## config.mk

```make
export PLATFORM = asap7
export DESIGN_NAME = univ_shift_reg
export DESIGN_NICKNAME = d
export VERILOG_FILES = /design/src/rtl/univ_shift_reg_pkg.sv /design/src/rtl/univ_shift_reg_cell.sv /design/src/rtl/univ_shift_reg.sv
export SDC_FILE = /design/constraint.sdc
export NUM_CORES = 1
export LEC_CHECK = 0
export BUFFER_PORTS_ARGS = -buffer_cell BUFx2_ASAP7_75t_R
export CAP_MARGIN = 20
export CELL_PAD_IN_SITES_DETAIL_PLACEMENT = 0
export CELL_PAD_IN_SITES_GLOBAL_PLACEMENT = 1
export CORE_MARGIN = 3
export CORE_UTILIZATION = 44
export CORNER = WC
export DETAILED_ROUTE_END_ITERATION = 8
export MAX_ROUTING_LAYER = M5
export PLACE_DENSITY = 0.84
export SLEW_MARGIN = 20
export SYNTH_ARGS = -nofsm -noshare
export SYNTH_HDL_FRONTEND = slang
export SYNTH_SLANG_ARGS = --single-unit
```

## constraint.sdc

```tcl
# times in ps, capacitances in fF
create_clock -name clk -period 554 [get_ports clk]
set_input_delay 110.8 -clock clk [delete_from_list [all_inputs] [get_ports clk]]
set_output_delay 110.8 -clock clk [all_outputs]
set_load 2 [all_outputs]
```

## src/rtl/univ_shift_reg_pkg.sv

```systemverilog
// Shared definitions for the universal shift register: mode encodings
// and the shift-counter width helper.
package univ_shift_reg_pkg;

    localparam logic [1:0] MODE_HOLD = 2'b00;
    localparam logic [1:0] MODE_SHR  = 2'b01;
    localparam logic [1:0] MODE_SHL  = 2'b10;
    localparam logic [1:0] MODE_LOAD = 2'b11;

    // Counter must hold 0..WIDTH-1 and never collapse to zero bits.
    function automatic int cnt_width(input int width);
        int w;
        w = $clog2(width);
        return (w < 1) ? 1 : w;
    endfunction

endpackage

```

## src/rtl/univ_shift_reg_cell.sv

```systemverilog
// One bit of the universal shift register: 4:1 neighbour/load mux
// feeding an enabled flop with asynchronous active-high reset.
module shreg_cell
    import univ_shift_reg_pkg::*;
(
    input  logic       clk,
    input  logic       rst,
    input  logic       en,
    input  logic [1:0] mode,
    input  logic       shl_in,
    input  logic       shr_in,
    input  logic       ld_in,
    output logic       q
);

    logic q_q;
    logic q_d;

    always_comb begin
        q_d = q_q;
        if (en) begin
            unique case (mode)
                MODE_HOLD: q_d = q_q;
                MODE_SHL:  q_d = shl_in;
                MODE_SHR:  q_d = shr_in;
                MODE_LOAD: q_d = ld_in;
                default:   q_d = q_q;
            endcase
        end
    end

    always_ff @(posedge clk or posedge rst) begin
        if (rst) begin
            q_q <= 1'b0;
        end else begin
            q_q <= q_d;
        end
    end

    assign q = q_q;

endmodule

```

## src/rtl/univ_shift_reg.sv

```systemverilog
// Universal shift register: hold / shift left / shift right / load.
// Optional rotate taps on the end cells under UNIV_SHIFT_REG_ROTATE_EN.
module univ_shift_reg
    import univ_shift_reg_pkg::*;
#(
    parameter int WIDTH = 8
) (
    input  logic             clk,
    input  logic             rst,
    input  logic             en,
    input  logic [1:0]       mode,
    input  logic             si_l,
    input  logic             si_r,
`ifdef UNIV_SHIFT_REG_ROTATE_EN
    input  logic             rot,
`endif
    input  logic [WIDTH-1:0] d,
    output logic [WIDTH-1:0] q,
    output logic             so_l,
    output logic             so_r,
    output logic             word_done
);

    localparam int CNT_W = cnt_width(WIDTH);
    localparam logic [CNT_W-1:0] CNT_LAST = CNT_W'(WIDTH - 1);

    logic [WIDTH-1:0] q_w;
    logic             shl_src;
    logic             shr_src;

`ifdef UNIV_SHIFT_REG_ROTATE_EN
    assign shl_src = rot ? q_w[WIDTH-1] : si_l;
    assign shr_src = rot ? q_w[0] : si_r;
`else
    assign shl_src = si_l;
    assign shr_src = si_r;
`endif

    for (genvar i = 0; i < WIDTH; i++) begin : g_cell
        logic shl_in;
        logic shr_in;

        if (i == 0) begin : g_lo
            assign shl_in = shl_src;
        end else begin : g_lo_n
            assign shl_in = q_w[i-1];
        end

        if (i == WIDTH - 1) begin : g_hi
            assign shr_in = shr_src;
        end else begin : g_hi_n
            assign shr_in = q_w[i+1];
        end

        shreg_cell u_cell (
            .clk    (clk),
            .rst    (rst),
            .en     (en),
            .mode   (mode),
            .shl_in (shl_in),
            .shr_in (shr_in),
            .ld_in  (d[i]),
            .q      (q_w[i])
        );
    end

    logic [CNT_W-1:0] cnt_q;
    logic [CNT_W-1:0] cnt_d;
    logic             word_done_q;
    logic             word_done_d;

    // Direction is irrelevant to the count; both shifts advance it.
    always_comb begin
        cnt_d       = cnt_q;
        word_done_d = 1'b0;
        if (en) begin
            unique case (mode)
                MODE_SHL, MODE_SHR: begin
                    if (cnt_q == CNT_LAST) begin
                        cnt_d       = '0;
                        word_done_d = 1'b1;
                    end else begin
                        cnt_d = cnt_q + 1'b1;
                    end
                end
                MODE_LOAD: cnt_d = '0;
                default:   cnt_d = cnt_q;
            endcase
        end
    end

    always_ff @(posedge clk or posedge rst) begin
        if (rst) begin
            cnt_q       <= '0;
            word_done_q <= 1'b0;
        end else begin
            cnt_q       <= cnt_d;
            word_done_q <= word_done_d;
        end
    end

    assign q         = q_w;
    assign so_l      = q_w[WIDTH-1];
    assign so_r      = q_w[0];
    assign word_done = word_done_q;

endmodule

```

==> impl_metrics.json, run 1 <==
{
  "place_ws_ps": 167,
  "grt_pass1_vias": 840,
  "clkTransAtPathRegs_ps": 37,
  "die_area_sq_um": 126,
  "net-switching-power_uw": 21.8,
  "avgViaCountPerCell": 5.45,
  "path_delay_family": "flip-flops",
  "drive_above_1_share_pct": 37.4,
  "synth_top_cell_by_area": "DFFASRHQNx1",
  "numCtsBuffers": 3,
  "cp_slowest_cell": "DFFASRHQNx1",
  "path_buf_inv": 2,
  "fin_nets": 131,
  "grt_max_degree": 18,
  "maxSlewViolCount": 0,
  "dpl.hpwl_um": 211,
  "h-tree-depth": 1,
  "cts_setup_buffers": 0,
  "maxCapViolations": 0,
  "setup-violations-final": 0,
  "holdCritPathClass": "in2async",
  "cts_hold_buf": 0,
  "yosysSeqAreaShare_pct": 37.5,
  "core_sq_um": 25.2,
  "io-pin-count": 26,
  "crit_type": "reg2out",
  "yosysWarnings": 1,
  "synth_common_cells": "DFFASRHQNx1, INVx1, BUFx2",
  "ys_ff_latch": 12,
  "syn_avg_cell_area_sq_um": 0.139,
  "drc": 0,
  "root_buffer": "BUFx2",
  "synthCells": 87,
  "async_flop_share_pct": 100,
  "wirelength_um": 252,
  "synthToLayoutAreaGrowth_pct": 19.9,
  "ys.flop_type": "DFFASRHQNx1",
  "fp.dieH_um": 11.2,
  "status": "finished clean",
  "critPathRequiredTime_ps": 443,
  "setup_ws_ps": 209,
  "synth_cell_types": 21,
  "clk-insertion-delay-late_ps": 61,
  "p_per_area_nw_per_um2": 4430,
  "drt_iter0_drc": 10,
  "pwr-share-seq_pct": 44.7,
  "period_share_pct": 62.3,
  "p_leak_nw": 120,
  "fmax_ghz": 2.90,
  "p_int_uw": 42.4,
  "combPwrFrac_pct": 30.8,
  "swShare_pct": 33.9,
  "clockBufferDepth": 2,
  "setup-tns-final_ps": 0,
  "peakVddDrop_mv": 2.15,
  "critPathLaunchType": "flip-flop",
  "netlist_area_sq_um": 12.1,
  "finalWeightedCongestion": 0.474,
  "synth.top_cell.area_share_pct": 37.5,
  "fin_util_pct": 57.6,
  "rsz0062_at_grt": "false",
  "grtUsageTotal_pct": 3.33,
  "tightest_slew_ps": 173,
  "tritoncts": "done",
  "hold_violations": 0,
  "path_cells": "INVx1 -> BUFx2",
  "vias": 823,
  "skew_ps": 4.96,
  "fin_total_pwr_uw": 64.3,
  "antenna_left": 0,
  "grt-ovfl-total": 0,
  "grt_pass1_wl_um": 404,
  "num_rows": 18,
  "cp-end-kind": "primary output",
  "worstPathArrival_ps": 234,
  "p_clk_share_pct": 24.5,
  "slowest_delay_ps": 118,
  "timing.slew.headroom_pct": 45.9,
  "firstDrtPassIters": 2,
  "wl_per_cell_um": 1.67,
  "finalWorstPathRequiredPeriod_ps": 345,
  "crit_fanout": 4,
  "place.port_buffers": 25,
  "fp.dieW_um": 11.2,
  "start_util_pct": 48.1,
  "clock_sinks": 12,
  "synth_area_leaders": "DFFASRHQNx1, AOI211x1, OA211x2",
  "antenna_cells": 0,
  "cts_resized": 0
}
layer usage:
| layer | up-vias | routed length (um) | global-route usage, % |
|---|---|---|---|
| M1 | 335 | - | - |
| M5 | 0 | 28 | 1.84 |
| M6 | 0 | 0 | - |
| M4 | 20 | 27 | 1.92 |
| M7 | - | 0 | - |
| M3 | 40 | 112 | 4.57 |
| M2 | 428 | 83 | 4.41 |
cell type report:
| class | count | area, sq um |
|---|---|---|
| repair buffers | 26 | 1.90 |
| fillers | 156 | 10.7 |
| well taps | 36 | 1.05 |
| tie cells | 12 | 0.525 |
| clock buffers | 4 | 0.394 |
| inverters | 12 | 0.525 |
| multi-input cells | 49 | 5.58 |
| flip-flops and latches | 12 | 4.55 |
worst reg2reg max path, stage by stage, from the launching register on:
cell and delay, ps:
DFFASRHQNx1 123, OR3x1 51, NOR2x1 20, AOI211x1 27
placed cells by master (no fill, tap or decap), types with 2 or more instances in the layout:
cell | netlist | final
BUFx2 | 9 | 29
INVx1 | 12 | 12
DFFASRHQNx1 | 12 | 12
TIEHIx1 | 1 | 12
NAND2x1 | 8 | 8
AOI211x1 | 8 | 8
AND4x1 | 7 | 7
OA211x2 | 7 | 7
NOR2x1 | 5 | 5
AND2x2 | 2 | 2
OR3x1 | 2 | 2
AND3x1 | 2 | 2
OA21x2 | 2 | 2
AOI21x1 | 2 | 2
worst paths after layout:
check                                    from            endpoint  cells past startpoint  slack, ps
min in group clk                           en            cnt_q[1]                      2         88
setup reg to reg                     cnt_q[0]            cnt_q[2]                      3        306
setup / recovery           g_cell[1].u_cell.q                q[1]                      2        209
hold / removal                            rst           word_done                      2         81
max in group asynchronous                 rst  g_cell[6].u_cell.q                      2        435
hold reg to reg                      cnt_q[2]            cnt_q[2]                      1         94
cell families (layout without fill, tap and decap cells):
group                      Yosys count  in the layout  share of synthesized area [%]
and+or+nand+nor                     26             26                           19.6
buffers and inverters               25             42                           16.0
AOI/OAI and AO/OA                   21             21                           24.1
DFF                                 12             12                           37.5
adders and majority gates            1              1                           1.08
other                                1             12                          0.361
xor gates and xnor gates             1              1                           1.32
sequential cells by signal (all words and copies together), names as in the netlist:
name and cells:
cnt_q 3, word_done 1, g_cell.u_cell.q 8
through the flow:
stage,std cells,cell area (sq um),hold slack (ps)
floorplan,98,12.6,85.9
global placement,147,14.1,90.7
detailed placement,147,14.1,91.4
CTS,151,14.5,82.1
global route,151,14.5,80.9
finish,151,14.5,80.5
power groups by stage:
stage	combinational (mW)	clock, mW	sequential, mW
3_3_place_gp	0.0201	0	0.0292
3_5_place_dp	0.0203	0	0.0292
6_report	0.0198	0.0158	0.0287
4_1_cts	0.0203	0.0162	0.0287
5_1_grt	0.0214	0.0170	0.0292
2_1_floorplan	0.0175	0	0.0285
Power figures use the tool's default switching activity.
==> inputs of run 2 (changes only) <==
--- a/config.mk
+++ b/config.mk
@@ -10,11 +10,11 @@
 export CELL_PAD_IN_SITES_DETAIL_PLACEMENT = 0
 export CELL_PAD_IN_SITES_GLOBAL_PLACEMENT = 1
 export CORE_MARGIN = 3
-export CORE_UTILIZATION = 44
+export CORE_UTILIZATION = 41
 export CORNER = WC
 export DETAILED_ROUTE_END_ITERATION = 8
 export MAX_ROUTING_LAYER = M5
-export PLACE_DENSITY = 0.84
+export PLACE_DENSITY = 0.79
 export SLEW_MARGIN = 20
 export SYNTH_ARGS = -nofsm -noshare
 export SYNTH_HDL_FRONTEND = slang
==> constraint.sdc (replaced) <==
# times in ps, capacitances in fF
create_clock -name clk -period 360 [get_ports clk]
set_input_delay 72 -clock clk [delete_from_list [all_inputs] [get_ports clk]]
set_output_delay 72 -clock clk [all_outputs]
set_load 2 [all_outputs]
==> impl_metrics.json, run 2 (same netlist as run 1, synthesis figures left out) <==
{
  "period_share_pct": 86.1,
  "antenna_left": 0,
  "holdCritPathClass": "in2async",
  "fmax_ghz": 3.23,
  "grt_max_degree": 17,
  "vias": 874,
  "drt_iter0_drc": 10,
  "numCtsBuffers": 3,
  "num_rows": 19,
  "cts_resized": 0,
  "seqCellArea_sq_um": 4.55,
  "setup-tns-final_ps": 0,
  "worstPathArrival_ps": 238,
  "fill_cells": 157,
  "cts_setup_buffers": 0,
  "die_area_sq_um": 131,
  "grt_pass1_wl_um": 435,
  "crit_type": "reg2out",
  "dpl.hpwl_um": 225,
  "peakVddDrop_mv": 2.84,
  "rsz0062_at_grt": "false",
  "grtUsageTotal_pct": 3.38,
  "final_common_cell": "BUFx2",
  "p_leak_nw": 122,
  "place_inst": 151,
  "critPathRequiredTime_ps": 288,
  "firstDrtPassIters": 4,
  "largest_reg_flops": 8,
  "tritoncts": "done",
  "clk-insertion-delay-late_ps": 62,
  "io-pin-count": 26,
  "final_cell_mix": "BUFx2, INVx1, DFFASRHQNx1, TIEHIx1",
  "p_per_area_nw_per_um2": 6770,
  "fin_util_pct": 53.2,
  "wirelength_um": 266,
  "hold_ws_ps": 42.1,
  "finalWeightedCongestion": 0.501,
  "core_sq_um": 27.7,
  "skew_ps": 5.77,
  "cts_hold_buf": 0,
  "cp-end-kind": "primary output",
  "maxSlewViolCount": 0,
  "wl_per_cell_um": 1.72,
  "clock_sinks": 12,
  "fp.dieH_um": 11.4,
  "stdcell_count": 155,
  "setup-violations-final": 0,
  "grt-ovfl-total": 0,
  "root_buffer": "BUFx2",
  "hold_violations": 0,
  "status": "finished clean",
  "place.port_buffers": 25,
  "place_area_sq_um": 14.3,
  "start_util_pct": 43.7,
  "antenna_cells": 0,
  "fin_area_sq_um": 14.7,
  "clockBufferDepth": 2,
  "maxCapViolations": 0,
  "fp.dieW_um": 11.4,
  "drc": 0,
  "crit_fanout": 4,
  "multiInputGateArea_sq_um": 5.58,
  "synthToLayoutAreaGrowth_pct": 21.7,
  "fin_nets": 133,
  "avgViaCountPerCell": 5.64,
  "timing.slew.headroom_pct": 50.0,
  "tightest_slew_ps": 160,
  "h-tree-depth": 1,
  "drive_above_1_share_pct": 38.5,
  "finalWorstPathRequiredPeriod_ps": 310,
  "critPathLaunchType": "flip-flop",
  "clkTransAtPathRegs_ps": 37,
  "grt_pass1_vias": 868
}
==> run 2: cell count changes in the layout (fill, tap and decap cells not counted), sizes merged <==
| cell | before | now |
|---|---|---|
| BUF | 30 | 32 |
==> run 2: path summary, 6_finish.rpt <==
| check | cells after the start | startpoint | slack [ps] | end |
|---|---|---|---|---|
| min in group clk | 2 | en | 49 | cnt_q[1] |
| max in group asynchronous | 2 | rst | 278 | cnt_q[0] |
| max | 2 | g_cell[1].u_cell.q | 50 | q[1] |
| min reg2reg | 1 | cnt_q[2] | 92 | cnt_q[2] |
| min | 2 | rst | 42 | g_cell[3].u_cell.q |
| max reg2reg | 3 | cnt_q[0] | 108 | cnt_q[2] |
==> run 2: power by group <==
group          leakage, nW  switching, mW  total (mW)  internal (mW)
Sequential            30.3        0.00754      0.0442         0.0366
Clock                 6.13         0.0105      0.0244         0.0139
Combinational         86.1         0.0161      0.0312         0.0150
Total                  122         0.0342      0.0998         0.0655
==> run 2: stage by stage <==
step                      power [mW]  setup WS, ps
after CTS                      0.101          48.0
final                         0.0998          49.9
after floorplan               0.0708           112
after global routing           0.105          39.2
after global placement        0.0762          55.4
after detailed placement      0.0769          53.5
==> run 2: area by class of cell <==
class                   instances  area share (%)
well taps                      38            7.52
clock buffers                   4            2.67
tie cells                      12            3.56
inverters                      12            3.56
repair buffers                 28            13.9
multi-input cells              49            37.9
flip-flops and latches         12            30.9
==> run 2: critical path, stage by stage, from the launching register on <==
cell	delay, ps
DFFASRHQNx1	118
INVx1	22
BUFx2	35
==> run 2: metal layers <==
| metal | part of all wire [%] | track usage (%) | vias to the layer above | wire length, um |
|---|---|---|---|---|
| M7 | 0 | - | - | 0 |
| M6 | 0 | - | 0 | 0 |
| M5 | 9.8 | 1.89 | 0 | 26 |
| M4 | 13 | 1.72 | 19 | 34 |
| M3 | 45 | 4.63 | 59 | 120 |
| M2 | 32 | 4.65 | 457 | 86 |
| M1 | - | - | 339 | - |
==> inputs of run 3 (changes only) <==
--- a/config.mk
+++ b/config.mk
@@ -9,12 +9,14 @@
 export CAP_MARGIN = 20
 export CELL_PAD_IN_SITES_DETAIL_PLACEMENT = 0
 export CELL_PAD_IN_SITES_GLOBAL_PLACEMENT = 1
+export CORE_ASPECT_RATIO = 1.4
 export CORE_MARGIN = 3
 export CORE_UTILIZATION = 41
 export CORNER = WC
 export DETAILED_ROUTE_END_ITERATION = 8
 export MAX_ROUTING_LAYER = M5
 export PLACE_DENSITY = 0.79
+export REMOVE_ABC_BUFFERS = 1
 export SLEW_MARGIN = 20
 export SYNTH_ARGS = -nofsm -noshare
 export SYNTH_HDL_FRONTEND = slang
==> impl_metrics.json, run 3 (same netlist as run 1, synthesis figures left out) <==
{
  "r2r_start": "cnt_q[0]",
  "tightest_slew_ps": 158,
  "clockBufferDepth": 2,
  "wl_per_cell_um": 1.71,
  "numCtsBuffers": 3,
  "hp-start": "en",
  "drive_above_1_share_pct": 38.5,
  "io-pin-count": 26,
  "cts_hold_buf": 0,
  "hold_violations": 0,
  "path_delay_family": "flip-flops",
  "grt_pass1_wl_um": 419,
  "cp.depth": 2,
  "period_share_pct": 85.5,
  "fmax_ghz": 3.25,
  "critPathRequiredTime_ps": 288,
  "grt_pass1_vias": 850,
  "p_leak_nw": 122,
  "crit_end": "q[1]",
  "grt-ovfl-total": 0,
  "timing.slew.headroom_pct": 50.7,
  "slowest_delay_ps": 118,
  "hold_ws_ps": 38.9,
  "tritoncts": "done",
  "cp-startpoint": "g_cell[1].u_cell.q",
  "place_inst": 158,
  "synthToLayoutAreaGrowth_pct": 22.9,
  "core_sq_um": 26.9,
  "largest_reg_flops": 8,
  "worst_r2r_path_depth": 3,
  "crit_fanout": 4,
  "clk-insertion-delay-late_ps": 59,
  "maxCapViolations": 0,
  "cp_slowest_cell": "DFFASRHQNx1",
  "setup-violations-final": 0,
  "cts_resized": 0,
  "finalWorstPathRequiredPeriod_ps": 308,
  "r2r_slack_ps": 114,
  "critPathLaunchType": "flip-flop",
  "fin_nets": 134,
  "setup-tns-final_ps": 0,
  "setup_ws_ps": 52.1,
  "drc": 0,
  "grt_max_degree": 14,
  "path_cells": "INVx1 -> BUFx2",
  "timing.rr.end": "cnt_q[2]",
  "path_buf_inv": 2,
  "place.port_buffers": 25,
  "final_cell_mix": "BUFx2, INVx1, DFFASRHQNx1, TIEHIx1",
  "worstPathArrival_ps": 236,
  "skew_ps": 4.79,
  "final_common_cell": "BUFx2",
  "dpl.hpwl_um": 227,
  "wirelength_um": 276,
  "stdcell_count": 161,
  "h-tree-depth": 1,
  "start_util_pct": 45.0,
  "die_area_sq_um": 132,
  "antenna_left": 0,
  "vias": 858,
  "p_per_area_nw_per_um2": 6180,
  "firstDrtPassIters": 2,
  "crit_type": "reg2out",
  "avgViaCountPerCell": 5.33,
  "cp-end-kind": "primary output",
  "cts_setup_buffers": 0,
  "fp.dieW_um": 10.6,
  "maxSlewViolCount": 0,
  "clock_sinks": 12,
  "place_ws_ps": 51.4,
  "fill_cells": 163,
  "finalWeightedCongestion": 0.519,
  "grtUsageTotal_pct": 3.31,
  "status": "finished clean",
  "antenna_cells": 0,
  "peakVddDrop_mv": 2.87,
  "drt_iter0_drc": 15,
  "clkTransAtPathRegs_ps": 34,
  "root_buffer": "BUFx2",
  "holdCritPathClass": "in2reg",
  "rsz0062_at_grt": "false",
  "num_rows": 22,
  "fin_total_pwr_uw": 92.0,
  "fp.dieH_um": 12.4
}
==> run 3: cell types whose count changed in the layout (fill, tap and decap cells not counted) <==
cell | previous run | this run
BUFx8 | 1 | 0
BUFx6f | 0 | 1
==> run 3: area by class of cell <==
class                   count  area, sq um  area share (%)
repair buffers             29         2.20            14.8
well taps                  44         1.28            8.62
inverters                  12        0.525            3.53
multi-input cells          49         5.58            37.5
flip-flops and latches     12         4.55            30.6
clock buffers               3        0.219            1.47
tie cells                  12        0.525            3.53
==> run 3: how the worst min path moves through the flow <==
stage	end	slack, ps	cells after the start
CTS	cnt_q[1]	39	2
global route	cnt_q[1]	38	2
detailed placement	cnt_q[2]	92	1
global placement	cnt_q[2]	91	1
floorplan	cnt_q[1]	64	1
finish	cnt_q[1]	39	2
==> run 3: through the flow <==
| stage | util [%] | cell area, sq um |
|---|---|---|
| after floorplan | - | 11.2 |
| after global placement | 54.4 | 14.7 |
| after detailed placement | 54.4 | 14.7 |
| after CTS | 55.2 | 14.9 |
| after global routing | 55.2 | 14.9 |
| final | 55.2 | 14.9 |
==> run 3: power breakdown <==
part	switching (mW)	internal, mW	leakage [nW]
Clock	0.00938	0.00668	2.83
Combinational	0.0160	0.0153	88.9
Sequential	0.00779	0.0367	30.3
==> run 3: routing by layer <==
metal,track usage (%),vias up,wire (um)
M7,-,-,0
M6,-,0,0
M5,1.54,0,22
M4,1.93,13,40
M3,4.52,46,122
M2,4.65,459,91
M1,-,340,-
